--- src/rtl/rbr_add_subb_acc_if.sv ---
// rtl/rbr_add_subb_acc_if.sv - operand/result stream bundle for the RBR accumulator
interface rbr_add_subb_acc_if #(
  parameter int W  = 64,
  parameter int G  = 4,
  parameter int CW = 8
);
  localparam int N = W + G;

  logic             in_valid;
  logic             in_ready;
  logic [1:0]       in_op;
  logic             in_last;
  logic [2*W-1:0]   a;
  logic             out_valid;
  logic             out_ready;
  logic [2*N-1:0]   out_s;
  logic [CW-1:0]    out_cnt;
  logic             out_ovf;

  // Producer of operands and consumer of results
  modport master (
    output in_valid, in_op, in_last, a, out_ready,
    input  in_ready, out_valid, out_s, out_cnt, out_ovf
  );

  // The accumulator itself
  modport slave (
    input  in_valid, in_op, in_last, a, out_ready,
    output in_ready, out_valid, out_s, out_cnt, out_ovf
  );
endinterface

--- src/rtl/rbr_add_subb_acc.sv ---
// rtl/rbr_add_subb_acc.sv - multi-operand redundant binary accumulator with stream handshake
module rbr_add_subb_acc #(
  parameter int W  = 64,
  parameter int G  = 4,
  parameter int CW = 8
) (
  input logic                clk,
  input logic                rst_n,
  rbr_add_subb_acc_if.slave  bus
);
  localparam int N = W + G;

  typedef enum logic [1:0] {
    ST_IDLE = 2'd0,
    ST_ACC  = 2'd1,
    ST_DONE = 2'd2
  } state_t;

  state_t          state;
  logic [2*N-1:0]  acc;
  logic [CW-1:0]   cnt;
  logic            ovf;
  logic            out_valid_q;

  logic            accept;
  logic            start;
  logic            is_load;
  logic [2*N-1:0]  op_ext;
  logic [2*N-1:0]  op_y;
  logic [2*N-1:0]  sum;
  logic [N:0]      ch;
  logic [N:0]      cl;
  logic            carry_nz;

  assign bus.in_ready  = (state != ST_DONE) | bus.out_ready;
  assign bus.out_valid = out_valid_q;
  assign bus.out_s     = acc;
  assign bus.out_cnt   = cnt;
  assign bus.out_ovf   = ovf;

  assign accept  = bus.in_valid & bus.in_ready;
  // Any beat accepted outside ACC opens a new frame (IDLE, or DONE with a same-cycle pop).
  assign start   = accept & (state != ST_ACC);
  assign is_load = start | bus.in_op[1];

  // Guard digits are zero (01); subtract / load-negated invert the whole extended word.
  assign op_ext = {{G{2'b01}}, bus.a};
  assign op_y   = bus.in_op[0] ? ~op_ext : op_ext;

  // Two full adders per digit: ch only depends on this digit, cl only on ch one digit down,
  // so there is no ripple across the word.
  always_comb begin
    logic t;
    ch    = '0;
    cl    = '0;
    sum   = '0;
    t     = 1'b0;
    ch[0] = 1'b1;
    for (int i = 0; i < N; i++) begin
      t           = acc[2*i+1] ^ acc[2*i] ^ op_y[2*i+1];
      ch[i+1]     = (acc[2*i+1] & acc[2*i]) | (acc[2*i+1] & op_y[2*i+1]) |
                    (acc[2*i] & op_y[2*i+1]);
      sum[2*i+1]  = t ^ op_y[2*i] ^ ch[i];
      cl[i+1]     = (t & op_y[2*i]) | (t & ch[i]) | (op_y[2*i] & ch[i]);
      sum[2*i]    = cl[i];
    end
  end

  // Discarded carry digit is nonzero when it reads 00 or 11.
  assign carry_nz = (ch[N] == cl[N]);

  // Frame FSM: accumulator, operand count, sticky overflow and registered out_valid.
  always_ff @(posedge clk or negedge rst_n) begin
    if (!rst_n) begin
      state       <= ST_IDLE;
      acc         <= {N{2'b01}};
      cnt         <= '0;
      ovf         <= 1'b0;
      out_valid_q <= 1'b0;
    end else begin
      case (state)
        ST_IDLE, ST_ACC: begin
          if (accept) begin
            acc <= is_load ? op_y : sum;
            if (start) begin
              cnt <= {{(CW-1){1'b0}}, 1'b1};
              ovf <= 1'b0;
            end else begin
              cnt <= (cnt == {CW{1'b1}}) ? cnt : cnt + 1'b1;
              ovf <= ovf | (~bus.in_op[1] & carry_nz);
            end
            state       <= bus.in_last ? ST_DONE : ST_ACC;
            out_valid_q <= bus.in_last;
          end
        end
        ST_DONE: begin
          if (bus.out_ready) begin
            if (accept) begin
              acc         <= op_y;
              cnt         <= {{(CW-1){1'b0}}, 1'b1};
              ovf         <= 1'b0;
              state       <= bus.in_last ? ST_DONE : ST_ACC;
              out_valid_q <= bus.in_last;
            end else begin
              state       <= ST_IDLE;
              out_valid_q <= 1'b0;
            end
          end
        end
        default: begin
          state       <= ST_IDLE;
          out_valid_q <= 1'b0;
        end
      endcase
    end
  end
endmodule
--- src/flat_wrapper.sv ---
// flat-port wrapper written by rule: the top's interface ports become plain ports
module rbr_add_subb_acc_flat 
#(
  parameter int W  = 64,
  parameter int G  = 4,
  parameter int CW = 8
)
  (clk, rst_n, bus_in_valid, bus_in_op, bus_in_last, bus_a, bus_out_ready, bus_in_ready, bus_out_valid, bus_out_s, bus_out_cnt, bus_out_ovf);
  rbr_add_subb_acc_if #(.W(W), .G(G), .CW(CW)) bus_i ();
  input logic clk;
  input logic rst_n;
  input wire logic [$bits(bus_i.in_valid)-1:0] bus_in_valid;
  input wire logic [$bits(bus_i.in_op)-1:0] bus_in_op;
  input wire logic [$bits(bus_i.in_last)-1:0] bus_in_last;
  input wire logic [$bits(bus_i.a)-1:0] bus_a;
  input wire logic [$bits(bus_i.out_ready)-1:0] bus_out_ready;
  output wire logic [$bits(bus_i.in_ready)-1:0] bus_in_ready;
  output wire logic [$bits(bus_i.out_valid)-1:0] bus_out_valid;
  output wire logic [$bits(bus_i.out_s)-1:0] bus_out_s;
  output wire logic [$bits(bus_i.out_cnt)-1:0] bus_out_cnt;
  output wire logic [$bits(bus_i.out_ovf)-1:0] bus_out_ovf;
  assign bus_i.in_valid = bus_in_valid;
  assign bus_i.in_op = bus_in_op;
  assign bus_i.in_last = bus_in_last;
  assign bus_i.a = bus_a;
  assign bus_i.out_ready = bus_out_ready;
  assign bus_in_ready = bus_i.in_ready;
  assign bus_out_valid = bus_i.out_valid;
  assign bus_out_s = bus_i.out_s;
  assign bus_out_cnt = bus_i.out_cnt;
  assign bus_out_ovf = bus_i.out_ovf;
  rbr_add_subb_acc #(.W(W), .G(G), .CW(CW)) u_core (.clk(clk), .rst_n(rst_n), .bus(bus_i));
endmodule
--- config.mk ---
export PLATFORM = asap7
export DESIGN_NAME = rbr_add_subb_acc_flat
export DESIGN_NICKNAME = d
export VERILOG_FILES = /design/src/rtl/rbr_add_subb_acc_if.sv /design/src/rtl/rbr_add_subb_acc.sv /design/src/flat_wrapper.sv
export SDC_FILE = /design/constraint.sdc
export NUM_CORES = 1
export LEC_CHECK = 0
export ABC_AREA = 1
export BUFFER_PORTS_ARGS = -buffer_cell BUFx2_ASAP7_75t_R
export CAP_MARGIN = 15
export CORE_MARGIN = 1
export CORE_UTILIZATION = 40
export CORNER = BC
export CTS_BUF_LIST = BUFx8_ASAP7_75t_R
export CTS_CLUSTER_DIAMETER = 30
export CTS_CLUSTER_SIZE = 10
export DETAILED_ROUTE_END_ITERATION = 8
export PLACE_DENSITY = 0.69
export SETUP_SLACK_MARGIN = 2.0
export SLEW_MARGIN = 20
export SYNTH_ARGS = -nofsm -noshare
export SYNTH_HDL_FRONTEND = slang
export SYNTH_SLANG_ARGS = --single-unit
--- constraint.sdc ---
# times in ps, capacitances in fF
create_clock -name clk -period 870 [get_ports clk]
set_input_delay 174 -clock clk [delete_from_list [all_inputs] [get_ports clk]]
set_output_delay 174 -clock clk [all_outputs]
set_load 2 [all_outputs]
--- asap7_excerpts/config.mk ---
# Excerpt of asap7/config.mk
# A value set with ?= is a default, which the design's own settings replace.
export DONT_USE_CELLS          = *x1p*_ASAP7* *xp*_ASAP7*
export DONT_USE_CELLS          += SDF* ICG*
export IO_PLACER_H             ?= M4
export IO_PLACER_V             ?= M5
export PLACE_DENSITY ?= 0.60
export MIN_ROUTING_LAYER       ?= M2
export MIN_CLK_ROUTING_LAYER   ?= M4
export MAX_ROUTING_LAYER       ?= M7
--- asap7_excerpts/tech.lef ---
# Excerpt of asap7/lef/asap7_tech_1x_201209.lef
LAYER M1
  TYPE ROUTING ;
  DIRECTION VERTICAL ;
  PITCH 0.036 ;
  WIDTH 0.018 ;
END M1
LAYER M2
  TYPE ROUTING ;
  DIRECTION HORIZONTAL ;
  WIDTH 0.018 ;
  PITCH 0.045 0.036 ;
END M2
LAYER M3
  TYPE ROUTING ;
  DIRECTION VERTICAL ;
  PITCH 0.036 ;
  WIDTH 0.018 ;
END M3
LAYER M4
  TYPE ROUTING ;
  DIRECTION HORIZONTAL ;
  PITCH 0.048 ;
  WIDTH 0.024 ;
END M4
LAYER M5
  TYPE ROUTING ;
  DIRECTION VERTICAL ;
  PITCH 0.048 ;
  WIDTH 0.024 ;
END M5
LAYER M6
  TYPE ROUTING ;
  DIRECTION HORIZONTAL ;
  PITCH 0.064 ;
  WIDTH 0.032 ;
END M6
LAYER M7
  TYPE ROUTING ;
  DIRECTION VERTICAL ;
  PITCH 0.064 ;
  WIDTH 0.032 ;
  TYPE ROUTING ;
  DIRECTION VERTICAL ;
END M7
# Excerpt of asap7/lef/asap7sc7p5t_28_R_1x_220121a.lef
SITE asap7sc7p5t
  CLASS CORE ;
  SIZE 0.054 BY 0.270 ;
END asap7sc7p5t
--- asap7_excerpts/setRC.tcl ---
# Excerpt of asap7/setRC.tcl
# kohm/um and fF/um, for estimates until the routed wires are extracted.
set_layer_rc -layer M2 -resistance 4.62311E-02 -capacitance 1.84542E-01
set_layer_rc -layer M3 -resistance 3.63251E-02 -capacitance 1.53955E-01
set_layer_rc -layer M4 -resistance 2.03083E-02 -capacitance 1.89434E-01
set_layer_rc -layer M5 -resistance 1.93005E-02 -capacitance 1.71593E-01
set_layer_rc -layer M6 -resistance 1.18619E-02 -capacitance 1.76146E-01
set_layer_rc -layer M7 -resistance 1.25311E-02 -capacitance 1.47030E-01
set_wire_rc -signal -resistance 3.23151E-02 -capacitance 1.73323E-01
set_wire_rc -clock -resistance 5.13971E-02 -capacitance 1.44549E-01
--- asap7_excerpts/cells.lib ---
/* An excerpt, not the whole library; the values are those that the flow read. It holds, for a
   selection of cell families, the type with the most total area after synthesis (run 1). It also
   covers part of the worst setup path after layout (run 1). Some of that path's arcs have their
   delay table, with only the index points near the path's slews and loads. Of an arc's conditions,
   only those that set its delay on the path are kept. All files have the units and conditions of
   the first. Other cells, attributes and tables are omitted. */
/* asap7/lib/NLDM/asap7sc7p5t_INVBUF_RVT_FF_nldm_220122.lib.gz */
library (asap7sc7p5t_INVBUF_RVT_FF_nldm_211120) {
  delay_model : table_lookup;
  capacitive_load_unit (1,ff);
  leakage_power_unit : "1pW";
  time_unit : "1ps";
  voltage_unit : "1V";
  nom_temperature : 0;
  nom_voltage : 0.77;
  operating_conditions (PVT_0P77V_0C) {
    process : 1;
    temperature : 0;
    voltage : 0.77;
  }
  lu_table_template (delay_template_7x7_x1) {
    variable_1 : input_net_transition;
    variable_2 : total_output_net_capacitance;
  }
  cell (BUFx16f_ASAP7_75t_R) {
    area : 0.32076;
    pin (Y) {
      direction : output;
      function : "A";
      timing () {
        related_pin : "A";
        timing_sense : positive_unate;
        timing_type : combinational;
        cell_fall (delay_template_7x7_x1) {
          index_1 ("20, 40, 80");
          index_2 ("46.08, 92.16");
          values ( \
            "27.3679, 35.5631", \
            "32.7089, 40.966", \
            "40.2297, 48.6164" \
          );
        }
      }
    }
    pin (A) {
      direction : input;
      capacitance : 2.5975;
      rise_capacitance : 2.59713;
      fall_capacitance : 2.5975;
    }
  }
  cell (INVx5_ASAP7_75t_R) {
    area : 0.10206;
    pin (Y) {
      direction : output;
      function : "!A";
      timing () {
        related_pin : "A";
        timing_sense : negative_unate;
        timing_type : combinational;
        cell_fall (delay_template_7x7_x1) {
          index_1 ("40, 80");
          index_2 ("5.76, 11.52, 23.04");
          values ( \
            "11.4463, 16.4159, 24.1455", \
            "14.3484, 21.0467, 31.2758" \
          );
        }
      }
    }
    pin (A) {
      direction : input;
      capacitance : 3.22842;
      rise_capacitance : 3.22842;
      fall_capacitance : 3.22213;
    }
  }
}
/* asap7/lib/NLDM/asap7sc7p5t_OA_RVT_FF_nldm_211120.lib.gz */
library (asap7sc7p5t_OA_RVT_FF_nldm_211120) {
  lu_table_template (delay_template_7x7_x1) {
    variable_1 : input_net_transition;
    variable_2 : total_output_net_capacitance;
  }
  cell (OAI21x1_ASAP7_75t_R) {
    area : 0.11664;
    leakage_power () {
      value : 91.5746;
    }
    pin (Y) {
      direction : output;
      function : "(!A1 * !A2) + (!B)";
      timing () {
        related_pin : "B";
        timing_sense : negative_unate;
        timing_type : combinational;
        when : "(!A1 * A2)";
        cell_fall (delay_template_7x7_x1) {
          index_1 ("5, 10");
          index_2 ("5.76, 11.52, 23.04");
          values ( \
            "16.7177, 28.2227, 51.147", \
            "18.1639, 29.6751, 52.5956" \
          );
        }
      }
    }
    pin (A1) {
      direction : input;
      capacitance : 1.23921;
      rise_capacitance : 1.23921;
      fall_capacitance : 1.22492;
    }
    pin (A2) {
      direction : input;
      capacitance : 1.07892;
      rise_capacitance : 1.07761;
      fall_capacitance : 1.07892;
    }
    pin (B) {
      direction : input;
      capacitance : 1.37889;
      rise_capacitance : 1.37827;
      fall_capacitance : 1.37889;
    }
  }
}
/* asap7/lib/NLDM/asap7sc7p5t_SIMPLE_RVT_FF_nldm_211120.lib.gz */
library (asap7sc7p5t_SIMPLE_RVT_FF_nldm_250407) {
  lu_table_template (delay_template_7x7) {
    variable_1 : input_net_transition;
    variable_2 : total_output_net_capacitance;
  }
  cell (AND2x2_ASAP7_75t_R) {
    area : 0.08748;
    pin (Y) {
      direction : output;
      function : "(A * B)";
      timing () {
        related_pin : "B";
        timing_sense : positive_unate;
        timing_type : combinational;
        cell_rise (delay_template_7x7) {
          index_1 ("10, 20");
          index_2 ("1.44, 2.88, 5.76");
          values ( \
            "16.0074, 18.5079, 22.8394", \
            "18.674, 21.1732, 25.5252" \
          );
        }
      }
    }
    pin (A) {
      direction : input;
      capacitance : 0.565527;
      rise_capacitance : 0.565527;
      fall_capacitance : 0.554236;
    }
    pin (B) {
      direction : input;
      capacitance : 0.577011;
      rise_capacitance : 0.576139;
      fall_capacitance : 0.577011;
    }
  }
  cell (FAx1_ASAP7_75t_R) {
    area : 0.20412;
    cell_leakage_power : 145.43;
    leakage_power () {
      value : 145.43;
    }
    pin (CON) {
      direction : output;
      function : "(!A * !B) + (!A * !CI) + (!B * !CI)";
    }
    pin (SN) {
      direction : output;
      function : "(A * B * !CI) + (A * !B * CI) + (!A * B * CI) + (!A * !B * !CI)";
    }
    pin (A) {
      direction : input;
      capacitance : 2.04328;
      rise_capacitance : 2.04328;
      fall_capacitance : 2.0414;
    }
    pin (B) {
      direction : input;
      capacitance : 2.24198;
      rise_capacitance : 2.23871;
      fall_capacitance : 2.24198;
    }
    pin (CI) {
      direction : input;
      capacitance : 1.65129;
      rise_capacitance : 1.64904;
      fall_capacitance : 1.65129;
    }
  }
  cell (NAND2x2_ASAP7_75t_R) {
    area : 0.1458;
    pin (Y) {
      direction : output;
      function : "(!A) + (!B)";
      timing () {
        related_pin : "B";
        timing_sense : negative_unate;
        timing_type : combinational;
        cell_rise (delay_template_7x7) {
          index_1 ("10, 20, 40");
          index_2 ("11.52, 23.04, 46.08");
          values ( \
            "21.8378, 37.182, 67.673", \
            "25.23, 40.6147, 71.1516", \
            "32.1045, 47.5638, 78.1597" \
          );
        }
      }
    }
    pin (A) {
      direction : input;
      capacitance : 2.09909;
      rise_capacitance : 2.09909;
      fall_capacitance : 2.03619;
    }
    pin (B) {
      direction : input;
      capacitance : 2.22176;
      rise_capacitance : 2.21795;
      fall_capacitance : 2.22176;
    }
  }
  cell (XOR2x2_ASAP7_75t_R) {
    area : 0.16038;
    cell_leakage_power : 157.72;
    leakage_power () {
      value : 157.72;
    }
    pin (Y) {
      direction : output;
      function : "(A * !B) + (!A * B)";
    }
    pin (A) {
      direction : input;
      capacitance : 0.995826;
      rise_capacitance : 0.918719;
      fall_capacitance : 0.995826;
    }
    pin (B) {
      direction : input;
      capacitance : 1.08174;
      rise_capacitance : 1.08174;
      fall_capacitance : 1.0752;
    }
  }
}
/* asap7/lib/NLDM/asap7sc7p5t_SEQ_RVT_FF_nldm_220123.lib */
library (asap7sc7p5t_SEQ_RVT_FF_nldm_220123) {
  cell (DFFASRHQNx1_ASAP7_75t_R) {
    area : 0.37908;
    leakage_power () {
      value : 190.671;
    }
    pin (QN) {
      direction : output;
      function : "IQN";
    }
    pin (CLK) {
      direction : input;
      capacitance : 0.503152;
      rise_capacitance : 0.503152;
      fall_capacitance : 0.502958;
    }
    pin (D) {
      direction : input;
      capacitance : 0.623429;
      rise_capacitance : 0.623429;
      fall_capacitance : 0.620511;
    }
    pin (RESETN) {
      direction : input;
      capacitance : 0.802909;
      rise_capacitance : 0.802909;
      fall_capacitance : 0.800303;
    }
    pin (SETN) {
      direction : input;
      capacitance : 1.16446;
      rise_capacitance : 1.16211;
      fall_capacitance : 1.16446;
    }
    ff (IQN,IQNN) {
      clear : "!SETN";
      clocked_on : "CLK";
      next_state : "!D";
      preset : "!RESETN";
    }
  }
}
Word level (Yosys, flattened, before mapping)

Cells that the tools add are included.

Flip-flop bits (word level): 148
Input bits: 135
Output and inout bits: 147
Logic and storage cells: 1006

Bitwise operators: 958
Multiplexer cells: 26
$add $sub $neg: 1
Reductions and logical operators: 6
Equality and inequality tests: 10

Operator list:

| kind                                           | number |
|---|---|
| 2-to-1 mux 136 bit                             | 5 |
| bitwise AND 1 bit                              | 409 |
| bitwise OR 1 bit                               | 275 |
| one-hot mux 136 bit (2 select lines)           | 1 |
| XOR 1 bit                                      | 271 |
| NOT 135 -> 136 bit                             | 1 |
| 2-to-1 mux 8 bit                               | 5 |
| one-hot mux 8 bit (2 select lines)             | 1 |
| adder 8 x 1 -> 8 bit (second input constant)   | 1 |
| == test 8 bit (second input constant)          | 1 |
| 2-to-1 mux 2 bit                               | 4 |
| 2-to-1 mux 1 bit                               | 7 |
| != test 2 x 1 -> 1 bit (second input constant) | 3 |
| AND reduction 5 bit                            | 1 |
| != test 2 bit (second input constant)          | 2 |
| one-hot mux 1 bit (2 select lines)             | 2 |
| one-hot mux 2 bit (2 select lines)             | 1 |
| AND reduction 4 bit                            | 1 |
| != test 3 x 2 -> 1 bit (second input constant) | 1 |
| == test 2 x 1 -> 1 bit (second input constant) | 1 |
| == test 2 bit (second input constant)          | 1 |
| zero test 2 bit                                | 1 |
| NOT 1 bit                                      | 2 |
| AND reduction 2 bit                            | 1 |
| other kinds (3)                                | 3 |

Depth between registers and ports, before layout

Gate-level depths: netlist (run 1).

Word-level depth: 14
Gate-level depth with buffers: 10
Mapped depth without buffers: 7

Worst setup path after synthesis (run 1)

OpenSTA, ideal clock, no wires.

Path kind: input port to flip-flop
From: input port bus_in_op[0]
To: register u_core.acc[127], in the netlist u_core.bus.out_s[127]
Library setup time: 15.1 ps
Data required time: 854.9 ps
Data arrival time: 390.6 ps
Buffers on the path: 3
Cell stages on the path: 9
Slack: 464.3 ps
Cells stage by stage: BUFx2 -> BUFx2 -> BUFx2 -> XOR2x2 -> INVx1 -> FAx1 -> FAx1 -> AO21x1 -> OAI21x1

Cells in the longest elaborated chain, start to end: 8
Elaborated cells between the ends (all ways): 13

Ends and longest elaborated chain:

| element                                  | line                   | RTL |
|---|---|---|
| from (decl)                              | flat_wrapper.sv:13     | `input wire logic [$bits(bus_i.in_op)-1:0] bus_in_op;` |
| 2-to-1 mux 136 bit (*)                   | rbr_add_subb_acc.sv:48 | `assign op_y = bus.in_op[0] ? ~op_ext : op_ext;` |
| bitwise AND 1 bit                        | rbr_add_subb_acc.sv:61 | `ch[i+1] = (acc[2*i+1] & acc[2*i]) \| (acc[2*i+1] & op_y[2*i+1]) \|` |
| bitwise OR 1 bit (2 in a row)            | rbr_add_subb_acc.sv:61 |  |
| XOR 1 bit                                | rbr_add_subb_acc.sv:63 | `sum[2*i+1] = t ^ op_y[2*i] ^ ch[i];` |
| 2-to-1 mux 136 bit                       | rbr_add_subb_acc.sv:84 | `acc <= is_load ? op_y : sum;` |
| 2-to-1 mux 136 bit                       | rbr_add_subb_acc.sv:83 | `if (accept) begin` |
| one-hot mux 136 bit (2 select lines) (*) | rbr_add_subb_acc.sv:81 | `case (state)` |
| to (signal assigned)                     | rbr_add_subb_acc.sv:76 | `acc <= {N{2'b01}};` |
| to (signal assigned)                     | rbr_add_subb_acc.sv:84 |  |
| to (signal assigned)                     | rbr_add_subb_acc.sv:99 | `acc <= op_y;` |
| to (decl)                                | rbr_add_subb_acc.sv:20 | `logic [2*N-1:0] acc;` |

Mark *: on every way between the ends. The rest lies on a longest branch, timed or not. The select of a mux whose other input is x is not followed.
A chain may end at the register's enable or synchronous reset.

Worst setup path after layout (run 1)

From: input port bus_in_valid
To: register u_core.acc[89], in the netlist u_core.bus.out_s[89]

Cells in the longest elaborated chain, start to end: 6
Elaborated cells between the ends (all ways): 9

Ends and longest elaborated chain:

| element                              | line                   | RTL |
|---|---|---|
| from (decl)                          | flat_wrapper.sv:12     | `input wire logic [$bits(bus_i.in_valid)-1:0] bus_in_valid;` |
| bitwise AND 1 bit (*)                | rbr_add_subb_acc.sv:41 | `assign accept = bus.in_valid & bus.in_ready;` |
| bitwise AND 1 bit                    | rbr_add_subb_acc.sv:43 | `assign start = accept & (state != ST_ACC);` |
| bitwise OR 1 bit                     | rbr_add_subb_acc.sv:44 | `assign is_load = start \| bus.in_op[1];` |
| 2-to-1 mux 136 bit                   | rbr_add_subb_acc.sv:84 |  |
| 2-to-1 mux 136 bit                   | rbr_add_subb_acc.sv:83 |  |
| one-hot mux 136 bit (2 select lines) | rbr_add_subb_acc.sv:81 |  |

Marked as above.

Use of the excerpt's cells after synthesis (run 1)

Cells by type:

| cell type                     | number | area of all instances (sq um) |
|---|---|---|
| DFFASRHQNx1                   | 147    | 55.725 |
| FAx1                          | 127    | 25.923 |
| XOR2x2                        | 131    | 21.010 |
| OAI21x1                       | 144    | 16.796 |
| AND2x2                        | 5      | 0.437 |
| NAND2x2                       | 2      | 0.292 |
| types not in the excerpt (22) | 824    | 61.732 |
| total                         | 1380   | 181.915 |

Slew, load and delay along the final worst setup path (run 1)

Extracted parasitics: loads include the wires, and delays are computed at the effective capacitance, not at the whole load.

Path kind: input port to flip-flop
Input arrival: 174.0 ps

Arc by arc:

| cell type | timing arc | transitions  | input wire delay (ps) | input transition (ps) | load capacitance (fF) | arc delay (ps) |
|---|---|---|---|---|---|---|
| BUFx2     | A to Y     | rise to rise | 0.1                   | 0.2                   | 2.76                  | 13.3 |
| AND2x2    | B to Y     | rise to rise | 0.4                   | 11.6                  | 1.42                  | 16.4 |
| OAI21x1   | B to Y     | rise to fall | 0.1                   | 8.9                   | 6.47                  | 19.1 |
| NAND2x2   | B to Y     | fall to rise | 0.3                   | 34.8                  | 16.98                 | 35.1 |
| INVx5     | A to Y     | rise to fall | 5.6                   | 63.9                  | 7.63                  | 14.6 |
| BUFx16f   | A to Y     | fall to fall | 1.2                   | 21.8                  | 66.15                 | 25.4 |
| BUFx16f   | A to Y     | fall to fall | 9.2                   | 43.4                  | 60.49                 | 26.7 |
| BUFx6f    | A to Y     | fall to fall | 42.6                  | 135.1                 | 69.37                 | 40.3 |
| AO21x1    | B to Y     | fall to fall | 66.0                  | 210.8                 | 1.17                  | 39.1 |
| OAI21x1   | A2 to Y    | fall to rise | 0.1                   | 12.8                  | 0.71                  | 9.3 |

Data arrival time: 538.8 ps
Data required time: 904.0 ps
Slack: 365.1 ps

==> flow_metrics.py, run 1 <==
metrics = {
    "run_status": {
        "status": "finished clean",
    },
    "drt": {
        "drt-m2-wl_um": 1286,
        "ant_nets": 0,
        "wl_m4_um": 418,
        "avgRoutedWirePerCell_um": 1.891,
        "first_pass_iters": 3,
        "wl_m3_um": 1807,
        "viasPerCell": 6.323,
        "drt_wl_total_um": 3650,
        "drt_iter0_drc": 256,
        "drc": 0,
        "via_count": 12200,
    },
    "global_route": {
        "track_usage_pct": 8.516,
        "grt_pass1_vias": 12190,
        "grt_max_degree": 127,
        "grt_pass1_wl_um": 5943,
        "overflow": 0,
    },
    "clock_network": {
        "cts_tree": "done",
        "clk_latency_ps": 51,
        "cts_setup_buffers": 0,
        "post_cts_resized": 0,
        "numCtsBuffers": 17,
        "cts_root_buf": "BUFx8",
        "clk_path_buf_depth": 2,
        "holdBufCountCts": 0,
        "cts.sinks": 147,
        "cts.reportedPaths.clkPinSlew_ps": 12,
        "cts_max_level": 4,
    },
    "yosys": {
        "async_reset_ff_share_pct": 100.0,
        "yosys.area.top_type": "DFFASRHQNx1",
        "yosysSeqAreaShare_pct": 30.63,
        "netlist_area_um2": 181.9,
        "ys.flop_type": "DFFASRHQNx1",
        "syn_inst": 1380,
        "avgSynthCellArea_um2": 0.1318,
        "synth_top_cell_area_share_pct": 30.63,
        "synthTopCellsByArea": "DFFASRHQNx1 31%, FAx1 14%, XOR2x2 12%, OAI21x1 9.2%, NAND2x1 7.4%",
        "synth_warnings": 1,
        "synthDistinctLibCells": 28,
        "ys_ff_latch": 147,
    },
    "timing": {
        "finClkSkew_ps": 3.193,
        "setup_viol": 0,
        "hold_viol_final": 0,
        "period_share_pct": 58.03,
        "finalHoldWorstSlack_ps": 40.58,
        "rsz0062_at_grt": "false",
        "finalWorstSetupSlack_ps": 365.1,
        "finalMaxSlewViolations": 0,
        "finalSetupTns_ps": 0,
        "final.min_clock_period_ps": 504.9,
        "fmaxAchievable_mhz": 1981,
        "worst_pin_slew_ps": 251.4,
        "maxSlewHeadroom_pct": 21.44,
    },
    "worst_setup_path": {
        "reg2reg_depth": 10,
        "worstReg2RegEnd": "u_core.bus.out_s[89]",
        "cp_max_fo": 69,
        "startpoint_type": "input port",
        "worstSetupPathType": "input port to flop",
        "rr_startpoint": "u_core.bus.out_valid",
        "critPathCaptureType": "flop",
        "r2r_slack_ps": 438,
        "arrival_ps": 539,
        "worst_ep_required_time_ps": 904,
    },
    "min_path": {
        "holdPathStages": 1,
        "worstHoldEndpoint": "u_core.bus.out_ovf",
        "hp-start": "u_core.bus.out_ovf",
        "hp-class": "flop to flop",
    },
    "layout": {
        "multiInputGateArea_um2": 106.8,
        "instances_no_fill": 1930,
        "layout.area.seq_um2": 55.72,
        "layout-drive-gt1-share_pct": 26.55,
        "diodes": 0,
        "final_area_um2": 212.6,
        "area_delta_synth_final_pct": 16.85,
        "utilization_pct": 47.44,
        "fin_nets": 2025,
        "fillerInstances": 2281,
    },
    "pwr": {
        "p_total_mw": 1.946,
        "ir_worst_vdd_mv": 3.184,
        "pwr-share-seq_pct": 22.7,
        "p_leak_nw": 113.3,
        "p_comb_share_pct": 66.7,
        "internal_power_mw": 1.040,
        "p_sw_share_pct": 46.54,
        "p_per_area_mw_per_mm2": 9152,
        "switchingPower_mw": 0.9055,
        "pwr-share-clk_pct": 10.6,
    },
    "placement": {
        "place_area_um2": 207.5,
        "dp_hpwl_um": 2757,
        "place_ws_ps": 381.3,
        "gp_routability_congestion": 0.5382,
        "portBuffers": 281,
        "place_inst": 1897,
    },
    "floorplanning": {
        "die_height_um": 23.33,
        "fp.dieW_um": 23.33,
        "start_util_pct": 40.60,
        "fp-row-count": 78,
        "dieArea_um2": 544.1,
        "ioPinCount": 282,
        "core_um2": 448.1,
    },
    "flow_run": {
        "maxCapViolations": 0,
    },
}
-- synthesized netlist by cell type (all sizes together), types with 3 or more instances --
master	instances
XOR2	131
AND3	5
NOR3	3
INV	282
DFFASRHQN	147
MAJ	4
AND2	5
FA	127
AO21	129
BUF	74
NAND2	156
AOI21	9
NOR2	151
XNOR2	4
OAI21	144
-- power groups by stage --
stage | registers, mW | clock network (mW) | logic [mW]
floorplan | 0.443 | 0 | 1.08
global placement | 0.447 | 0 | 1.29
detailed placement | 0.448 | 0 | 1.30
CTS | 0.442 | 0.212 | 1.30
global route | 0.447 | 0.220 | 1.37
finish | 0.441 | 0.206 | 1.30
-- area by class of cell --
type                            instances  share of cell area [%]
Clock inverter                         11                  0.3635
Inverter                              282                   5.844
Sequential cell                       147                   26.21
Timing Repair Buffer                  292                   10.60
Clock buffer                           19                   1.564
Multi-Input combinational cell        876                   50.25
Tap cell                              156                   2.140
Tie cell                              147                   3.025
-- worst max path at each step --
stage,from,endpoint,depth (start not counted)
floorplan,bus_in_op[0],u_core.bus.out_s[127],9
global placement,bus_in_op[0],u_core.bus.out_s[127],8
detailed placement,bus_in_op[0],u_core.bus.out_s[127],8
CTS,bus_in_op[0],u_core.bus.out_s[127],8
global route,bus_in_valid,u_core.bus.out_s[86],10
finish,bus_in_valid,u_core.bus.out_s[89],10
-- critical path, cell delays in order --
cell and delay (ps):
BUFx2 13, AND2x2 16, OAI21x1 19, NAND2x2 35, INVx5 15, BUFx16f 25, BUFx16f 27, BUFx6f 40
AO21x1 39, OAI21x1 9
-- flip-flops by register name, indices dropped and copies added (netlist names) --
register              count
u_core.bus.out_valid      1
u_core.bus.out_s        136
u_core.state              1
u_core.bus.out_ovf        1
u_core.bus.out_cnt        8
-- kinds of logic (layout without fill, tap and decap cells) --
| kind of cell | Yosys count | after routing | share of synthesized area, % |
|---|---|---|---|
| other | 1 | 147 | 0.02404 |
| AND/OR/NAND/NOR | 322 | 322 | 15.78 |
| adder cells (fa/ha/maj) | 131 | 131 | 14.54 |
| AO/OA/AOI/OAI | 288 | 288 | 16.49 |
| XOR/XNOR | 135 | 135 | 11.90 |
| flip-flops | 147 | 147 | 30.63 |
| buffers and inverters | 356 | 604 | 10.63 |
-- per-layer routing --
metal,track usage [%],part of all wire (%)
M5,2.462,3.8
M2,18.95,35
M7,0,0
M3,16.80,50
M4,3.689,11
M6,0,0
-- placed cells by master (no fill, tap or decap), types with 4 or more instances in the layout --
cell,count
INVx1,281
BUFx2,279
NAND2x1,154
NOR2x1,150
DFFASRHQNx1,147
TIEHIx1,147
OAI21x1,144
XOR2x2,131
AO21x1,129
FAx1,127
BUFx8,19
AOI21x1,9
INVx3,7
BUFx6f,6
AND2x2,5
AND3x1,5
XNOR2x2,4
MAJx2,4
No activity file was read; power rests on OpenSTA's default activity.
==> inputs of run 2 (changes only) <==
--- a/config.mk
+++ b/config.mk
@@ -5,7 +5,7 @@
 export SDC_FILE = /design/constraint.sdc
 export NUM_CORES = 1
 export LEC_CHECK = 0
-export ABC_AREA = 1
+export ABC_AREA = 0
 export BUFFER_PORTS_ARGS = -buffer_cell BUFx2_ASAP7_75t_R
 export CAP_MARGIN = 15
 export CORE_MARGIN = 1
@@ -15,7 +15,7 @@
 export CTS_CLUSTER_DIAMETER = 30
 export CTS_CLUSTER_SIZE = 10
 export DETAILED_ROUTE_END_ITERATION = 8
-export PLACE_DENSITY = 0.69
+export PLACE_DENSITY = 0.72
 export SETUP_SLACK_MARGIN = 2.0
 export SLEW_MARGIN = 20
 export SYNTH_ARGS = -nofsm -noshare
==> constraint.sdc (replaced) <==
# times in ps, capacitances in fF
create_clock -name clk -period 447 [get_ports clk]
set_input_delay 89.4 -clock clk [delete_from_list [all_inputs] [get_ports clk]]
set_output_delay 89.4 -clock clk [all_outputs]
set_load 2 [all_outputs]
==> run 2 against run 1 <==
  * Final cell count shrank 7.3%
  * Synthesized area is 7.1% lower
  * Die area fell by 6.5%
  * Non-clock buffer count rose by 13
  * Clock-buffer cell count grew 2
  * Largest power group unchanged
  * Highest routed layer unchanged
==> flow_metrics.py, run 2 <==
metrics = {
    "layout": {
        "final_area_um2": 200.1,
        "diodes": 0,
        "layout-drive-gt1-share_pct": 37.99,
        "final_cell_mix": "284 x INVx1, 279 x BUFx2, 147 x DFFASRHQNx1, 147 x TIEHIx1, 141 x AO21x1",
        "largest_register_ff_count": 136,
        "area_delta_synth_final_pct": 18.43,
        "final_common_cell": "INVx1",
        "fin_nets": 1890,
    },
    "timing": {
        "hold_viol_final": 0,
        "finalMaxSlewViolations": 0,
        "final.min_clock_period_ps": 318.4,
        "setup_viol": 0,
        "period_share_pct": 71.24,
        "maxSlewHeadroom_pct": 33.59,
        "rsz0062_at_grt": "false",
        "finClkSkew_ps": 3.672,
        "finalSetupTns_ps": 0,
        "worst_pin_slew_ps": 212.5,
        "fmaxAchievable_mhz": 3140,
    },
    "global_route": {
        "track_usage_pct": 9.119,
        "grt_max_degree": 98,
        "grt_pass1_vias": 11900,
        "overflow": 0,
        "grt_pass1_wl_um": 5977,
    },
    "worst_setup_path": {
        "rr_startpoint": "u_core.state[0]",
        "crit_cells": 9,
        "max_stage_delay_ps": 46,
        "crit_end": "u_core.bus.out_s[67]",
        "worstReg2RegEnd": "u_core.bus.out_s[73]",
        "arrival_ps": 351,
        "path_cells": "BUFx3 -> BUFx3 -> XOR2x2 -> FAx1 -> INVx1 -> FAx1 -> NAND2x1 -> OA211x2 -> AO21x1",
        "critPathCaptureType": "flop",
        "worstSetupPathType": "input port to flop",
        "worst_ep_required_time_ps": 480,
        "r2r_slack_ps": 164,
        "reg2reg_depth": 6,
        "startpoint_type": "input port",
        "cpMaxStageDelayCell": "BUFx3",
        "crit_buf_inv": 3,
        "cpLargestDelayFamily": "buffers and inverters",
        "cp_max_fo": 24,
        "startpoint": "bus_in_op[0]",
    },
    "yosys": {
        "yosys.cell_count.top_type": "INVx1",
        "avgSynthCellArea_um2": 0.1368,
        "synth_warnings": 1,
        "ys_ff_latch": 147,
        "synth-adder-area-share_pct": 15.66,
        "netlist_area_um2": 168.9,
        "yosys.area.top_type": "DFFASRHQNx1",
        "synthDistinctLibCells": 32,
        "synth_comb_area_leader": "compound AO/OA/AOI/OAI gates",
        "synthSimpleGateAreaFrac_pct": 8.406,
        "synth_top_cell_area_share_pct": 32.99,
        "async_reset_ff_share_pct": 100.0,
        "synth-xor-area-share_pct": 12.91,
        "synthTopCellsByArea": "DFFASRHQNx1 33%, FAx1 15%, XOR2x2 12%, OA211x2 9.2%, AO21x1 7.3%",
        "synth_compound_area_share_pct": 18.56,
        "yosysSeqAreaShare_pct": 32.99,
        "syn_inst": 1235,
        "ys.flop_type": "DFFASRHQNx1",
        "synthTopCellsByCount": "279 x INVx1, 147 x DFFASRHQNx1, 141 x AO21x1",
    },
    "pwr": {
        "p_leak_nw": 111.0,
        "pwr-share-clk_pct": 14.1,
        "internal_power_mw": 1.638,
        "pwr-share-seq_pct": 24.8,
        "ir_worst_vdd_mv": 3.531,
        "p_sw_share_pct": 43.04,
        "switchingPower_mw": 1.237,
        "p_per_area_mw_per_mm2": 14370,
        "p_comb_share_pct": 61.2,
    },
    "floorplanning": {
        "die_height_um": 22.55,
        "ioPinCount": 282,
        "dieArea_um2": 508.5,
        "start_util_pct": 40.66,
        "core_um2": 415.5,
        "fp.dieW_um": 22.55,
        "fp-row-count": 75,
    },
    "drt": {
        "viasPerCell": 6.738,
        "ant_nets": 0,
        "drt_wl_total_um": 3752,
        "drt-m2-wl_um": 1311,
        "first_pass_iters": 6,
        "wl_m3_um": 1804,
        "drc": 0,
        "via_count": 12060,
        "avgRoutedWirePerCell_um": 2.096,
        "drt_iter0_drc": 319,
        "wl_m4_um": 427,
    },
    "clock_network": {
        "cts_tree": "done",
        "numCtsBuffers": 17,
        "cts_max_level": 4,
        "cts.sinks": 147,
        "clk_latency_ps": 50,
        "clk_path_buf_depth": 2,
        "post_cts_resized": 0,
        "cts_setup_buffers": 0,
        "cts.reportedPaths.clkPinSlew_ps": 12,
        "cts_root_buf": "BUFx8",
        "holdBufCountCts": 0,
    },
    "placement": {
        "gp_routability_congestion": 0.5582,
        "place_area_um2": 195.9,
        "portBuffers": 281,
        "dp_hpwl_um": 2891,
    },
    "flow_run": {
        "maxCapViolations": 0,
    },
    "min_path": {
        "hp-class": "flop to flop",
        "holdPathStages": 1,
    },
    "run_status": {
        "status": "finished clean",
    },
}
[run 2: cell count changes in the layout (fill, tap and decap cells not counted), moves of 5 or more]
cell	change
OR3x1	+5
NAND2x1	-28
INVx3	-6
XOR2x2	-7
OA21x2	+7
BUFx3	+11
NOR2x1	-142
OAI21x1	-135
OA211x2	+133
XNOR2x2	+8
BUFx6f	+5
AOI21x1	-6
AO21x1	+12
[run 2: cell type report]
cell class              instances  area, µm²
well taps                     150      4.374
clock buffers                  21      3.674
repair buffers                305      23.27
multi-input cells             731      93.88
fillers                      2082      215.4
tie cells                     147      6.430
flip-flops and latches        147      55.72
inverters                     279      12.20
clock inverters                10     0.5249
[run 2: power groups by stage]
stage	clock (mW)	combinational (mW)	sequential, mW
after floorplan	0	1.47	0.712
after global placement	0	1.74	0.720
after detailed placement	0	1.77	0.722
after CTS	0.413	1.77	0.713
after global routing	0.428	1.85	0.720
final	0.404	1.76	0.712
[run 2: kinds of logic (layout without fill, tap and decap cells)]
group           Yosys count  after routing
buf+inv                 356            615
xor+xnor                136            136
flops                   147            147
other cells               1            147
simple gates            161            161
fa+ha+maj               131            131
compound gates          303            303
[run 2: layer usage]
layer | global-route usage [%] | up-vias | part of all wire, %
M7 | 0 | - | 0
M6 | 0 | 0 | 0
M5 | 3.583 | 0 | 5.5
M4 | 3.009 | 176 | 11
M3 | 18.00 | 844 | 48
M2 | 20.27 | 6818 | 35
M1 | - | 4223 | -
[run 2: worst min-delay path by stage]
stage                                from  slack (ps)               endpoint
detailed placement  u_core.bus.out_cnt[7]          40  u_core.bus.out_cnt[7]
finish              u_core.bus.out_cnt[7]          40  u_core.bus.out_cnt[7]
CTS                 u_core.bus.out_cnt[7]          41  u_core.bus.out_cnt[7]
global placement    u_core.bus.out_cnt[7]          40  u_core.bus.out_cnt[7]
global route        u_core.bus.out_cnt[7]          42  u_core.bus.out_cnt[7]
floorplan           u_core.bus.out_cnt[7]          38  u_core.bus.out_cnt[7]
[run 2: worst register-to-register path: cells and delay by family (launching register included)]
| kind | cells | stage delay (ps) |
|---|---|---|
| AND/OR/NAND/NOR | 2 | 75 |
| AO/OA/AOI/OAI | 3 | 94 |
| flip-flops | 1 | 61 |
| buffers and inverters | 1 | 39 |
[run 2: through the flow]
step                hold slack [ps]  total power [mW]  setup WS, ps  util [%]  instances
global route                  42.23             2.999         122.6     48.15       1790
finish                        40.49             2.875         128.6     48.15       1790
floorplan                     38.31             2.179         121.1         -       1381
detailed placement            39.99             2.488         88.87     47.14       1759
CTS                           40.97             2.898         141.1     48.15       1790
global placement              39.76             2.465         93.94     47.14       1759
